**config.mk**
```make
export PLATFORM = ihp-sg13g2
export DESIGN_NAME = compare_debounce_fsm
export DESIGN_NICKNAME = d
export VERILOG_FILES = /design/src/rtl/compare_debounce_pkg.sv /design/src/rtl/sat_counter.sv /design/src/rtl/compare_debounce_fsm.sv
export SDC_FILE = /design/constraint.sdc
export NUM_CORES = 1
export LEC_CHECK = 0
export ABC_AREA = 0
export BUFFER_PORTS_ARGS = -buffer_cell sg13g2_buf_2
export CAP_MARGIN = 25
export CELL_PAD_IN_SITES_DETAIL_PLACEMENT = 1
export CELL_PAD_IN_SITES_GLOBAL_PLACEMENT = 1
export CORE_UTILIZATION = 40
export CTS_CLUSTER_DIAMETER = 40
export CTS_CLUSTER_SIZE = 6
export DETAILED_ROUTE_END_ITERATION = 10
export GPL_ROUTABILITY_DRIVEN = 0
export PLACE_DENSITY_LB_ADDON = 0.1
export SLEW_MARGIN = 10
export SYNTH_ARGS = -nofsm -noshare
export SYNTH_HDL_FRONTEND = slang
export SYNTH_HIERARCHICAL = 1
export SYNTH_SLANG_ARGS = --single-unit
```
**constraint.sdc**
```tcl
create_clock -name clk -period 3.06 [get_ports clk]
set_input_delay 0.153 -clock clk [delete_from_list [all_inputs] [get_ports clk]]
set_output_delay 0.153 -clock clk [all_outputs]
set_load 0.1 [all_outputs]
```
**src/rtl/compare_debounce_pkg.sv**
```systemverilog
// ---------------------------------------------------------------------------
// compare_debounce_pkg : state encoding and parameter bounds for the
// comparator debounce stage.          Revision: 1.0
// ---------------------------------------------------------------------------
`default_nettype none

package compare_debounce_pkg;

   typedef enum logic [1:0] {
      LOW     = 2'd0,
      CONF_HI = 2'd1,
      HIGH    = 2'd2,
      CONF_LO = 2'd3
   } state_t;

   localparam int DEBOUNCE_MIN = 1;
   localparam int DEBOUNCE_MAX = 15;

endpackage

`default_nettype wire

```
**src/rtl/sat_counter.sv**
```systemverilog
// ---------------------------------------------------------------------------
// sat_counter : width-parameterised event counter, saturates at all-ones,
// synchronous clear has priority over increment.   Revision: 1.0
// ---------------------------------------------------------------------------
`default_nettype none

module sat_counter #(
   parameter int WIDTH = 8
) (
   input  logic             clk,
   input  logic             rst_n,
   input  logic             inc,
   input  logic             clr,
   output logic [WIDTH-1:0] count
);

   logic [WIDTH-1:0] r_count;

   always_ff @(posedge clk or negedge rst_n) begin
      if (!rst_n) begin
         r_count <= '0;
      end else if (clr) begin
         r_count <= '0;
      end else if (inc && (r_count != {WIDTH{1'b1}})) begin
         r_count <= r_count + {{(WIDTH-1){1'b0}}, 1'b1};
      end
   end

   assign count = r_count;

endmodule

`default_nettype wire

```
**src/rtl/compare_debounce_fsm.sv**
```systemverilog
// ---------------------------------------------------------------------------
// compare_debounce_fsm : debounced, hysteretic "above threshold" level with
// rise/fall pulses, saturating event counters and illegal-verdict flag.
// Revision: 1.0
// ---------------------------------------------------------------------------
`default_nettype none

module compare_debounce_fsm
   import compare_debounce_pkg::*;
#(
   parameter int DEBOUNCE = 3,
   parameter int RUN_W    = 4,
   parameter int EVT_W    = 8
) (
   input  logic             clk,
   input  logic             rst_n,
   input  logic             in_valid,
   input  logic             eq,
   input  logic             lt,
   input  logic             gt,
   input  logic             clear,
   output logic             above,
   output logic             rise,
   output logic             fall,
   output logic             err,
   output logic [EVT_W-1:0] rise_count,
   output logic [EVT_W-1:0] fall_count,
   output logic [1:0]       state
);

   if ((DEBOUNCE < DEBOUNCE_MIN) || (DEBOUNCE > DEBOUNCE_MAX) ||
       (DEBOUNCE > (2**RUN_W) - 1)) begin : g_bad_debounce
      $error("compare_debounce_fsm: DEBOUNCE out of range");
   end

   localparam logic [RUN_W-1:0] c_run_one  = RUN_W'(1);
   localparam logic [RUN_W-1:0] c_deb_goal = RUN_W'(DEBOUNCE);

   state_t           r_state;
   state_t           w_state_nx;
   logic [RUN_W-1:0] r_run;
   logic [RUN_W-1:0] w_run_nx;
   logic [RUN_W-1:0] w_run_inc;
   logic             r_rise;
   logic             r_fall;
   logic             r_err;
   logic             w_rise_nx;
   logic             w_fall_nx;
   logic             w_legal;
   logic             w_illegal;

   // Exactly one verdict flag high.
   assign w_legal   = in_valid && ((eq ^ lt ^ gt) && !(eq && lt && gt));
   assign w_illegal = in_valid && !w_legal;
   assign w_run_inc = r_run + c_run_one;

   always_ff @(posedge clk or negedge rst_n) begin
      if (!rst_n) begin
         r_state <= LOW;
         r_run   <= '0;
         r_rise  <= 1'b0;
         r_fall  <= 1'b0;
         r_err   <= 1'b0;
      end else begin
         r_state <= w_state_nx;
         r_run   <= w_run_nx;
         r_rise  <= w_rise_nx;
         r_fall  <= w_fall_nx;
         if (w_illegal) begin
            r_err <= 1'b1;
         end else if (clear) begin
            r_err <= 1'b0;
         end
      end
   end

   // eq inside a confirmation holds the run: that is the hysteresis band.
   always_comb begin
      w_state_nx = r_state;
      w_run_nx   = r_run;
      w_rise_nx  = 1'b0;
      w_fall_nx  = 1'b0;
      if (w_legal) begin
         unique case (r_state)
            LOW: begin
               if (gt) begin
                  if (DEBOUNCE == 1) begin
                     w_state_nx = HIGH;
                     w_rise_nx  = 1'b1;
                  end else begin
                     w_state_nx = CONF_HI;
                     w_run_nx   = c_run_one;
                  end
               end
            end
            CONF_HI: begin
               if (gt) begin
                  if (w_run_inc == c_deb_goal) begin
                     w_state_nx = HIGH;
                     w_run_nx   = '0;
                     w_rise_nx  = 1'b1;
                  end else begin
                     w_run_nx   = w_run_inc;
                  end
               end else if (lt) begin
                  w_state_nx = LOW;
                  w_run_nx   = '0;
               end
            end
            HIGH: begin
               if (lt) begin
                  if (DEBOUNCE == 1) begin
                     w_state_nx = LOW;
                     w_fall_nx  = 1'b1;
                  end else begin
                     w_state_nx = CONF_LO;
                     w_run_nx   = c_run_one;
                  end
               end
            end
            CONF_LO: begin
               if (lt) begin
                  if (w_run_inc == c_deb_goal) begin
                     w_state_nx = LOW;
                     w_run_nx   = '0;
                     w_fall_nx  = 1'b1;
                  end else begin
                     w_run_nx   = w_run_inc;
                  end
               end else if (gt) begin
                  w_state_nx = HIGH;
                  w_run_nx   = '0;
               end
            end
         endcase
      end
   end

   // Counters step on the same edge that launches the pulse.
   sat_counter #(.WIDTH(EVT_W)) u_rise_cnt (
      .clk   (clk),
      .rst_n (rst_n),
      .inc   (w_rise_nx),
      .clr   (clear),
      .count (rise_count)
   );

   sat_counter #(.WIDTH(EVT_W)) u_fall_cnt (
      .clk   (clk),
      .rst_n (rst_n),
      .inc   (w_fall_nx),
      .clr   (clear),
      .count (fall_count)
   );

   assign above = (r_state == HIGH) || (r_state == CONF_LO);
   assign rise  = r_rise;
   assign fall  = r_fall;
   assign err   = r_err;
   assign state = r_state;

endmodule

`default_nettype wire

```
**Word-level counts from Yosys, hierarchy flattened**

Cells that the tools add are included.

- Add/sub/neg operators: 3
- Equality and inequality tests: 12
- Muxes and demuxes: 30
- Bitwise logic cells: 2
- Reductions and logical operators: 16

Operator list:

| cell | count |
|---|---|
| $mux W8 | 4 |
| $mux W4 | 7 |
| $add A8 B1 Y8 const B | 2 |
| $mux W2 | 8 |
| $ne A8 B8 Y1 const B | 2 |
| $pmux W4 S4 | 1 |
| $ne A3 B3 Y1 const B | 4 |
| $mux W1 | 9 |
| $pmux W2 S4 | 1 |
| $logic_and A1 B1 Y1 | 7 |
| $reduce_and A7 Y1 | 1 |
| $reduce_bool A2 Y1 | 3 |
| $reduce_and A5 Y1 | 1 |
| $add A4 B1 Y4 const B | 1 |
| $eq A2 B2 Y1 const B | 2 |
| $eq A4 B2 Y1 const B | 1 |
| $ne A2 B2 Y1 const B | 2 |
| $eq A2 B1 Y1 const B | 1 |
| $logic_not A1 Y1 | 2 |
| $logic_not A2 Y1 | 1 |
| $xor A1 B1 Y1 | 2 |
| $logic_or A1 B1 Y1 | 1 |

- Flip-flop bits (word level): 25
- Output and inout bits: 22
- Word-level logic and storage cells: 70

**Longest topological paths before layout**

Gate-level depths: netlist of the first run.

- Word-level depth: 9
- Mapped depth: 8

**Modules after synthesis**

Netlist of the first run, hierarchy kept.

Modules (own cells, without submodules):

| module | instances | cells each | area an instance (µm²) | sequential area each (µm²) |
|---|---|---|---|---|
| sat_counter | 2 | 43 | 720.3 | 391.9 |
| compare_debounce_fsm | 1 | 63 | 934.3 | 440.9 |

**Worst setup path before layout of the first run**

No wires, ideal clock.

- Kind: flip-flop to flip-flop
- From: reg r_state[0] (netlist: state[0])
- To: reg u_fall_cnt.r_count[5] (netlist: u_fall_cnt/count[5])
- Library setup time: 117 ps
- Arrival: 1540 ps
- Data required time: 2943 ps
- Slack: 1404 ps
- Stages on the path, launching flop included: 7
- Path buffers: 0
- Path through: dfrbpq_1 nand3_1 nor4_1 nand4_1 nor2_1 mux2_1 and2_1

- Longest elaborated chain between the ends: 5

RTL lines:

| element | RTL line | text |
|---|---|---|
| from (decl) | compare_debounce_fsm.sv:39 | `state_t r_state;` |
| from (signal assigned) | compare_debounce_fsm.sv:65 | `r_state <= w_state_nx;` |
| $eq A2 B2 Y1 | compare_debounce_fsm.sv:84 | `unique case (r_state)` |
| $mux W1 | compare_debounce_fsm.sv:84 |  |
| $mux W1 | compare_debounce_fsm.sv:83 | `if (w_legal) begin` |
| net w_fall_nx | compare_debounce_fsm.sv:48 | `logic w_fall_nx;` |
| $logic_and A1 B1 Y1 | sat_counter.sv:24 | `end else if (inc && (r_count != {WIDTH{1'b1}})) begin` |
| $reduce_bool A2 Y1 (no line) | - |  |
| to (signal assigned) | sat_counter.sv:25 | `r_count <= r_count + {{(WIDTH-1){1'b0}}, 1'b1};` |
| to (decl) | sat_counter.sv:17 | `logic [WIDTH-1:0] r_count;` |

The timed path passes the listed nets, and every way through them passes these cells.
A chain may end at the register's enable or synchronous reset.

**Worst setup path after layout of the first run**

- From: reg r_run[1]
- To: reg u_rise_cnt.r_count[5] (netlist: u_rise_cnt/count[5])

- Longest elaborated chain between the ends: 8

RTL lines:

| element | RTL line | text |
|---|---|---|
| from (decl) | compare_debounce_fsm.sv:41 | `logic [RUN_W-1:0] r_run;` |
| from (signal assigned) | compare_debounce_fsm.sv:66 | `r_run <= w_run_nx;` |
| $add A4 B1 Y4 | compare_debounce_fsm.sv:55 | `assign w_run_inc = r_run + c_run_one;` |
| $eq A4 B2 Y1 | compare_debounce_fsm.sv:98 | `if (w_run_inc == c_deb_goal) begin` |
| $mux W1 | compare_debounce_fsm.sv:98 |  |
| $mux W1 | compare_debounce_fsm.sv:97 | `if (gt) begin` |
| $mux W1 | compare_debounce_fsm.sv:84 |  |
| $mux W1 | compare_debounce_fsm.sv:83 |  |
| net w_rise_nx | compare_debounce_fsm.sv:47 | `logic w_rise_nx;` |
| $logic_and A1 B1 Y1 | sat_counter.sv:24 |  |
| $reduce_bool A2 Y1 (no line) | - |  |
| to (signal assigned) | sat_counter.sv:25 |  |
| to (decl) | sat_counter.sv:17 |  |

The timed path passes the listed nets, and every way through them passes these cells.

==> results of run 1 <==
==> cells in the final DEF, fill, tap and decap left out, types with 3 or more instances in the layout <==
cell	Yosys	layout
buf_2	1	28
dfrbpq_1	25	25
nor2_1	22	22
inv_1	11	14
nand2_1	12	12
a21oi_1	12	12
nand3_1	11	11
and2_1	8	8
buf_1	1	7
nor3_1	6	6
buf_4	0	5
nand2b_1	4	4
nor4_1	4	4
o21ai_1	4	4
nand4_1	4	4
mux2_1	4	4
nor2b_1	3	3
==> metrics by stage <==
stage	hold WS (ns)	utilization	cells
2_1_floorplan	0.209	-	149
3_3_place_gp	0.310	0.462	182
3_5_place_dp	0.316	0.462	182
4_1_cts	0.108	0.477	190
5_1_grt	0.103	0.477	190
6_report	0.108	0.477	190
==> sequential cells by signal, summed over array words and instances, names as in the netlist <==
signal            flops
u_fall_cnt/count      8
u_rise_cnt/count      8
r_run                 4
state                 2
err                   1
fall                  1
rise                  1
==> per-layer routing <==
layer | track usage | vias to the layer above | part of all wire | wire, µm
Metal5 | 0 | - | 0 | 0
Metal4 | 0.00426 | 0 | 0.031 | 141
Metal2 | 0.141 | 499 | 0.56 | 2580
Metal3 | 0.0806 | 23 | 0.41 | 1900
Metal1 | - | 612 | - | -
==> final timing paths <==
| kind | cells past startpoint | endpoint | from |
|---|---|---|---|
| max | 8 | u_rise_cnt/count[5] | r_run[1] |
| min in group asynchronous | 1 | u_fall_cnt/count[3] | rst_n |
| max reg2reg | 8 | u_rise_cnt/count[5] | r_run[1] |
| max in group asynchronous | 3 | err | rst_n |
| min | 2 | u_fall_cnt/count[7] | clear |
| min reg2reg | 2 | u_fall_cnt/count[7] | u_fall_cnt/count[7] |
==> power groups by stage <==
| stage | Combinational [mW] | Clock, mW | Sequential (mW) |
|---|---|---|---|
| after floorplan | 0.0824 | 0 | 0.554 |
| after global placement | 0.164 | 0 | 0.511 |
| after detailed placement | 0.167 | 0 | 0.512 |
| after CTS | 0.168 | 0.142 | 0.506 |
| after global routing | 0.183 | 0.158 | 0.509 |
| final | 0.166 | 0.137 | 0.506 |
==> kinds of logic (layout without fill, tap and decap cells) <==
group,count (synthesis),after routing,synth area share
buffers and inverters,13,54,0.0321
muxes,5,5,0.0390
xor gates and xnor gates,4,4,0.0244
DFF,25,25,0.516
AOI/OAI and AO/OA,23,23,0.0993
and+or+nand+nor,79,79,0.290
==> final cells by class <==
class,instances,area share
flip-flops and latches,25,0.445
multi-input cells,111,0.390
repair buffers,35,0.111
clock buffers,5,0.0264
inverters,11,0.0218
clock inverters,3,0.00593
==> flow_metrics.env, run 1 <==
export IMPL_status="finished, final reports clean"
export IMPL_numCtsBuffers=5
export IMPL_crit_top_cell="and2_1"
export IMPL_max_freq_mhz=579
export IMPL_drv_slew=0
export IMPL_cpLargestDelayFamily="simple AND/OR/NAND/NOR gates"
export IMPL_cp_arrival_ns=1.82
export IMPL_ys_seq_elements=25
export IMPL_cts_num_sinks=25
export IMPL_die_area_um2=12600
export IMPL_ios=29
export IMPL_cts_tree="built"
export IMPL_drt_iter0_markers=41
export IMPL_r2r_slack_ns=1.33
export IMPL_cts_resized=0
export IMPL_grt_pass1_vias=1224
export IMPL_grt_antenna_before_repair=0
export IMPL_drv_fanout=0
export IMPL_post_route_period_util=0.565
export IMPL_crit_fanout=5
export IMPL_holdBufCountCts=0
export IMPL_switching_share=0.264
export IMPL_start_util=0.412
export IMPL_grt_ovfl_total=0
export IMPL_avgSynthCellArea_um2=15.9
export IMPL_clk_pin_slew_ns=0.05
export IMPL_die_w_um=112
export IMPL_grt_max_degree=9
export IMPL_rsz0062_at_grt="no"
export IMPL_die_y_um=112
export IMPL_cts_root_buf="buf_4"
export IMPL_worstSetupEndpointType="flop"
export IMPL_viasPerCell=5.97
export IMPL_cp_num_buf_inv=0
export IMPL_drc=0
export IMPL_yosysMostFrequentCell="dfrbpq_1"
export IMPL_yosys_warnings=5
export IMPL_synth_ff_type="dfrbpq_1"
export IMPL_p_clk_frac=0.169
export IMPL_required_ns=3.15
export IMPL_rows=20
export IMPL_vias=1134
export IMPL_ant_nets=0
export IMPL_slew_headroom=0.871
export IMPL_avgRoutedWirePerCell_um=24.3
export IMPL_synth_top_cells_by_area="dfrbpq_1 52%, nor2_1 6.7%, a21oi_1 4.6%, nand3_1 4.2%, nand2_1 3.7%"
export IMPL_yosysSeqAreaShare=0.516
export IMPL_place_area_um2=2660
export IMPL_fin_crit_ns=1.73
export IMPL_n_antenna_cell=0
export IMPL_postLayoutCellArea_um2=2750
export IMPL_cp_slowest_cell="nand4_1"
export IMPL_setup_viol=0
export IMPL_syn_nets=156
export IMPL_fillCellCount=413
export IMPL_final_setup_skew_ns=0.00345
export IMPL_core_area_um2=5770
export IMPL_port_buffer_count=28
export IMPL_routed_wl_mm=4.62
export IMPL_switching_power_mw=0.213
export IMPL_first_pass_iters=4
export IMPL_cts_setup_buffers=0
export IMPL_taps=0
export IMPL_setup_tns_ns=0
export IMPL_setup_worst_path_class="flop to flop"
export IMPL_maxCapViolations=0
export IMPL_clk_path_buf_depth=2
export IMPL_hold_viol=0
export IMPL_synth_top_area_frac=0.516
export IMPL_syn_cell_area_um2=2380
export IMPL_synth_distinct_cells=26
export IMPL_power_share_combinational=0.205
export IMPL_synth_cells=149
export IMPL_place_ws_ns=1.33
export IMPL_cts_htree_levels=2
export IMPL_p_total_mw=0.809
export IMPL_intPower_mw=0.596
export IMPL_peakVddDrop_mv=1.81
export IMPL_place_hpwl_mm=3.56
export IMPL_max_stage_delay_ns=0.33
export IMPL_fin_ws_ns=1.33
export IMPL_multiInputGateArea_um2=1070
export IMPL_min_delay_path_class="input port to flop"
export IMPL_path_cells="nor2b_1 > and2_1 > nand3_1 > nor4_1 > nand4_1 > nor2_1 > mux2_1 > and2_1"
export IMPL_clock_latency_ns=0.20
export IMPL_area_growth_syn_to_layout_pct=15.9
export IMPL_p_leak_nw=180
export IMPL_worst_pin_slew_ns=0.323
export IMPL_p_seq_frac=0.626
export IMPL_drive_gt1_frac=0.200
export IMPL_grt_pass1_wl_mm=7.54
export IMPL_nNetsFinal=196
export IMPL_yosysTopAreaCell="dfrbpq_1"
export IMPL_critPathLaunchType="flop"
export IMPL_register_area_um2=1220
export IMPL_track_usage=0.0545
export IMPL_p_per_area_nw_per_um2=294
export IMPL_synthTopCellsByCount="25 x dfrbpq_1, 22 x nor2_1, 12 x a21oi_1, 12 x nand2_1"
Power figures use the tool's default switching activity.
==> inputs of run 2 (changes only) <==
--- a/config.mk
+++ b/config.mk
@@ -5,7 +5,7 @@
 export SDC_FILE = /design/constraint.sdc
 export NUM_CORES = 1
 export LEC_CHECK = 0
-export ABC_AREA = 0
+export ABC_AREA = 1
 export BUFFER_PORTS_ARGS = -buffer_cell sg13g2_buf_2
 export CAP_MARGIN = 25
 export CELL_PAD_IN_SITES_DETAIL_PLACEMENT = 1
==> constraint.sdc (replaced) <==
create_clock -name clk -period 1.7 [get_ports clk]
set_input_delay 0.085 -clock clk [delete_from_list [all_inputs] [get_ports clk]]
set_output_delay 0.085 -clock clk [all_outputs]
set_load 0.1 [all_outputs]
==> run 2 against run 1 <==
  * Via count up 19%
  * Cell count rose by 25%
  * Routed wire length up 14%
  * Fmax up 25%
  * Flip-flop and latch count did not move
  * Largest cell class unchanged
  * Synthesized cell count is 32% higher
  * Highest routed layer unchanged
  * Cell area is 9.4% higher
  * Clock skew about the same
  * Critical endpoint is now u_fall_cnt/count[5]
  * First-iteration DRC count rose by 100%
  * Register-to-register slack lost 1.0 ns
  * Critical path depth decreased by 1
  * Count of clock-buffer cells in the layout is the same
==> flow_metrics.env, run 2 <==
export IMPL_drv_fanout=0
export IMPL_cpLargestDelayFamily="simple AND/OR/NAND/NOR gates"
export IMPL_cts_resized=0
export IMPL_slew_headroom=0.826
export IMPL_synthTopCellsByCount="49 x nand2_1, 28 x inv_1, 27 x nand3_1"
export IMPL_drv_slew=0
export IMPL_routed_wl_mm=5.26
export IMPL_ys_seq_elements=25
export IMPL_synth_ff_type="dfrbpq_1"
export IMPL_first_pass_iters=4
export IMPL_hold_viol=0
export IMPL_cts_tree="built"
export IMPL_track_usage=0.0570
export IMPL_vias=1355
export IMPL_core_area_um2=6400
export IMPL_drive_gt1_frac=0.211
export IMPL_grt_pass1_wl_mm=8.86
export IMPL_grt_max_degree=9
export IMPL_ios=29
export IMPL_grt_ovfl_total=0
export IMPL_synth_cells=196
export IMPL_rsz0062_at_grt="no"
export IMPL_peakVddDrop_mv=4.78
export IMPL_start_util=0.411
export IMPL_max_stage_delay_ns=0.40
export IMPL_avgRoutedWirePerCell_um=22.2
export IMPL_wl_metal4_um=40
export IMPL_p_leak_nw=198
export IMPL_yosysSeqAreaShare=0.465
export IMPL_drt_iter0_markers=82
export IMPL_synth_top_area_frac=0.465
export IMPL_yosysTopAreaCell="dfrbpq_1"
export IMPL_fillCellCount=482
export IMPL_setup_worst_path_class="flop to flop"
export IMPL_clk_pin_slew_ns=0.05
export IMPL_critPathLaunchType="flop"
export IMPL_viasPerCell=5.72
export IMPL_syn_nets=203
export IMPL_cts_htree_levels=2
export IMPL_die_y_um=116
export IMPL_final_setup_skew_ns=0.00393
export IMPL_setup_viol=0
export IMPL_crit_fanout=7
export IMPL_avgSynthCellArea_um2=13.4
export IMPL_die_w_um=116
export IMPL_grt_antenna_before_repair=0
export IMPL_maxCapViolations=0
export IMPL_max_freq_mhz=723
export IMPL_cp_num_buf_inv=1
export IMPL_mostFrequentLayoutCell="nand2_1"
export IMPL_yosysMostFrequentCell="nand2_1"
export IMPL_synth_top_cells_by_area="dfrbpq_1 47%, nand2_1 14%, nand3_1 9.3%, inv_1 5.8%, a21oi_1 3.1%"
export IMPL_worstSetupEndpointType="flop"
export IMPL_status="finished, final reports clean"
export IMPL_syn_cell_area_um2=2630
export IMPL_p_per_area_nw_per_um2=487
export IMPL_min_delay_path_class="input port to flop"
export IMPL_drc=0
export IMPL_required_ns=1.78
export IMPL_place_hpwl_mm=4.18
export IMPL_n_antenna_cell=0
export IMPL_cp_arrival_ns=1.46
export IMPL_cts_root_buf="buf_4"
export IMPL_nNetsFinal=243
export IMPL_yosys_warnings=5
export IMPL_place_ws_ns=0.335
export IMPL_fin_util=0.470
export IMPL_clk_path_buf_depth=2
export IMPL_grt_pass1_vias=1458
export IMPL_fin_crit_ns=1.38
export IMPL_path_cells="inv_1 > nand3_1 > nor3_1 > nand2_2 > nand2_2 > nand2_1 > nand2_1"
export IMPL_wl_metal3_mm=2.09
export IMPL_hold_ws_ns=0.0552
export IMPL_rows=21
export IMPL_fin_ws_ns=0.316
export IMPL_mostFrequentLayoutCells="49 x nand2_1, 31 x inv_1, 29 x buf_2"
export IMPL_wl_metal2_mm=3.13
export IMPL_die_area_um2=13500
export IMPL_worst_pin_slew_ns=0.436
export IMPL_ant_nets=0
export IMPL_synth_distinct_cells=21
export IMPL_clock_latency_ns=0.20
export IMPL_port_buffer_count=28
export IMPL_taps=0
export IMPL_cts_setup_buffers=0
export IMPL_numCtsBuffers=5
export IMPL_cts_num_sinks=25
export IMPL_setup_tns_ns=0
export IMPL_cp_slowest_cell="nor3_1"
export IMPL_area_growth_syn_to_layout_pct=14.3
export IMPL_post_route_period_util=0.814
export IMPL_holdBufCountCts=0
run 2: layout make-up:
type	count	area [µm²]	area share
clock buffer	5	72.6	0.0241
inverter	32	189	0.0627
sequential	25	1220	0.407
clock inverter	3	16.3	0.00542
multi-input combinational	136	1190	0.397
timing repair buffer	36	314	0.104
run 2: path summary, 6_finish.rpt:
path	slack, ns	start	depth (start not counted)	endpoint
worst min-delay path	0.06	clear	2	u_rise_cnt/count[7]
worst max-delay path	0.32	r_run[0]	7	u_fall_cnt/count[5]
worst min register to register	0.30	err	2	err
worst max register to register	0.32	r_run[0]	7	u_fall_cnt/count[5]
min in group asynchronous	0.12	rst_n	1	r_run[3]
max in group asynchronous	1.15	rst_n	3	err
run 2: routing by layer:
layer / GRT usage / share of wire
Metal5: 0 / 0
Metal4: 0 / 0.0076
Metal3: 0.0814 / 0.40
Metal2: 0.157 / 0.60
run 2: power breakdown:
part	total, mW	switching, mW	internal, mW
Combinational	0.309	0.229	0.0801
Sequential	0.907	0.0462	0.861
Clock	0.250	0.136	0.114
Total	1.47	0.411	1.06
run 2: logic make-up after synthesis:
family / count (synthesis) / share of synthesized area
xor gates and xnor gates: 4 / 0.0221
AOI/OAI and AO/OA: 17 / 0.0606
and+or+nand+nor: 115 / 0.371
buffers and inverters: 35 / 0.0813
DFF: 25 / 0.465
run 2: stage by stage:
stage / cells / power, mW / area (µm²)
after detailed placement: 229 / 1.23 / 2920
after floorplan: 196 / 1.15 / 2630
after CTS: 237 / 1.48 / 3010
after global routing: 237 / 1.54 / 3010
final: 237 / 1.47 / 3010
after global placement: 229 / 1.22 / 2920
==> inputs of run 3 (changes only) <==
--- a/config.mk
+++ b/config.mk
@@ -10,7 +10,7 @@
 export CAP_MARGIN = 25
 export CELL_PAD_IN_SITES_DETAIL_PLACEMENT = 1
 export CELL_PAD_IN_SITES_GLOBAL_PLACEMENT = 1
-export CORE_UTILIZATION = 40
+export CORE_UTILIZATION = 38
 export CTS_CLUSTER_DIAMETER = 40
 export CTS_CLUSTER_SIZE = 6
 export DETAILED_ROUTE_END_ITERATION = 10
==> constraint.sdc (replaced) <==
create_clock -name clk -period 1.2 [get_ports clk]
set_input_delay 0.06 -clock clk [delete_from_list [all_inputs] [get_ports clk]]
set_output_delay 0.06 -clock clk [all_outputs]
set_load 0.1 [all_outputs]
==> run 3 against run 2 <==
  * Cell count rose by 5.1%
  * First-iteration DRC count fell by 21%
  * Non-clock buffer count rose by 12
  * Die area rose by 3.7%
  * Global-route usage barely moved
  * Highest routed layer unchanged
  * Clock skew fell by 0.00065 ns
  * Largest power group unchanged
  * Utilization rose by 0.87 points
  * Fmax rose by 24%
  * Sequential power rose by 41%
  * Combinational power rose by 50%
==> flow_metrics.env, run 3 (synthesis results as in run 2) <==
export IMPL_peakVddDrop_mv=4.88
export IMPL_min_delay_path_class="input port to flop"
export IMPL_path_cells="nand3_1 > nor3_2 > nand4_1 > nand2_2 > nand2_2 > nand2_1 > nand2_1"
export IMPL_mostFrequentLayoutCell="nand2_1"
export IMPL_postLayoutCellArea_um2=3140
export IMPL_cpLargestDelayFamily="simple AND/OR/NAND/NOR gates"
export IMPL_switching_share=0.279
export IMPL_ant_nets=0
export IMPL_intPower_mw=1.51
export IMPL_grt_pass1_vias=1473
export IMPL_ios=29
export IMPL_routed_wl_mm=5.53
export IMPL_avgRoutedWirePerCell_um=22.2
export IMPL_multiInputGateArea_um2=1210
export IMPL_crit_start="u_fall_cnt/count[2]"
export IMPL_drive_gt1_frac=0.257
export IMPL_worst_pin_slew_ns=0.238
export IMPL_start_util=0.402
export IMPL_status="finished, final reports clean"
export IMPL_p_leak_nw=200
export IMPL_first_pass_iters=4
export IMPL_area_growth_syn_to_layout_pct=19.2
export IMPL_clk_pin_slew_ns=0.05
export IMPL_vias=1386
export IMPL_p_seq_frac=0.611
export IMPL_grt_pass1_wl_mm=9.06
export IMPL_grt_antenna_before_repair=0
export IMPL_wl_metal2_mm=3.28
export IMPL_setup_viol=0
export IMPL_cts_num_sinks=25
export IMPL_reg2reg_depth=7
export IMPL_hold_viol=0
export IMPL_clk_path_buf_depth=2
export IMPL_cp_arrival_ns=1.20
export IMPL_die_y_um=118
export IMPL_die_w_um=118
export IMPL_max_freq_mhz=895
export IMPL_place_area_um2=3010
export IMPL_slew_headroom=0.905
export IMPL_crit_cells=7
export IMPL_port_buffer_count=28
export IMPL_placed_cells=238
export IMPL_p_clk_frac=0.168
export IMPL_p_per_area_nw_per_um2=668
export IMPL_rr_endpoint="u_fall_cnt/count[1]"
export IMPL_r2r_slack_ns=0.08
export IMPL_wl_metal4_um=31
export IMPL_drv_slew=0
export IMPL_cp_slowest_cell="dfrbpq_2"
export IMPL_switching_power_mw=0.586
export IMPL_critPathLaunchType="flop"
export IMPL_drv_fanout=0
export IMPL_worstSetupEndpointType="flop"
export IMPL_numCtsBuffers=5
export IMPL_place_hpwl_mm=4.42
export IMPL_crit_end="u_fall_cnt/count[1]"
export IMPL_taps=0
export IMPL_drc=0
export IMPL_rows=21
export IMPL_crit_fanout=7
export IMPL_final_setup_skew_ns=0.00328
export IMPL_n_antenna_cell=0
export IMPL_nNetsFinal=255
export IMPL_p_total_mw=2.10
export IMPL_holdBufCountCts=0
export IMPL_cts_root_buf="buf_4"
export IMPL_fillCellCount=494
export IMPL_viasPerCell=5.57
export IMPL_grt_ovfl_total=0
export IMPL_cp_num_buf_inv=0
export IMPL_drt_iter0_markers=65
export IMPL_cts_htree_levels=2
export IMPL_fin_crit_ns=1.12
export IMPL_clock_latency_ns=0.20
export IMPL_power_share_combinational=0.221
export IMPL_setup_worst_path_class="flop to flop"
export IMPL_core_area_um2=6550
export IMPL_mostFrequentLayoutCells="49 x nand2_1, 31 x inv_1, 28 x buf_2"
export IMPL_setup_tns_ns=0
export IMPL_grt_max_degree=9
export IMPL_wl_metal3_mm=2.22
export IMPL_reg2reg_from="u_fall_cnt/count[2]"
export IMPL_post_route_period_util=0.931
export IMPL_maxCapViolations=0
export IMPL_required_ns=1.28
export IMPL_cts_tree="built"
export IMPL_max_stage_delay_ns=0.22
export IMPL_instances_no_fill=249
export IMPL_track_usage=0.0573
export IMPL_register_area_um2=1250
export IMPL_die_area_um2=14000
[run 3: changes by cell type in the layout (fill, tap and decap cells not counted), sizes merged]
cell,change
buf,+12
[run 3: layer usage]
metal,vias up,part of all wire,GRT usage
Metal5,-,0,0
Metal3,14,0.40,0.0837
Metal2,620,0.59,0.154
Metal4,0,0.0056,0
Metal1,752,-,-
[run 3: cell type report]
cell class                      count  area share
Timing Repair Buffer               48       0.129
Multi-Input combinational cell    136       0.385
Inverter                           32      0.0601
Clock inverter                      3     0.00520
Clock buffer                        5      0.0231
Sequential cell                    25       0.397
[run 3: what timing repair did]
action | CTS | global route
setup endpoints to repair | 0 | 9
resized for setup | 0 | 2
setup buffers | 0 | 3
[run 3: worst min path at each step]
stage               depth (start not counted)             endpoint  startpoint
floorplan                                   1  u_fall_cnt/count[7]       clear
global placement                            3                  err    in_valid
detailed placement                          3                  err    in_valid
CTS                                         3                  err    in_valid
global route                                3                  err    in_valid
finish                                      3                  err    in_valid
[run 3: worst register-to-register path, stage delays in order (launching register included)]
cell      delay, ns
dfrbpq_2       0.22
nand3_1        0.14
nor3_2         0.12
nand4_1        0.20
nand2_2        0.12
nand2_2        0.09
nand2_1        0.05
nand2_1        0.06
[run 3: stage by stage]
stage	utilization	setup WS (ns)	hold slack [ns]
after detailed placement	0.460	0.0604	0.249
final	0.479	0.0823	0.0399
after global placement	0.460	0.0965	0.244
after CTS	0.473	0.0695	0.0326
after global routing	0.479	-0.0203	0.0243
after floorplan	-	-0.0481	0.113
[run 3: power groups by stage]
stage | clock (mW) | combinational [mW] | sequential [mW]
floorplan | 0 | 0.224 | 1.41
global placement | 0 | 0.457 | 1.29
detailed placement | 0 | 0.466 | 1.30
CTS | 0.368 | 0.467 | 1.28
global route | 0.403 | 0.512 | 1.29
finish | 0.353 | 0.463 | 1.28
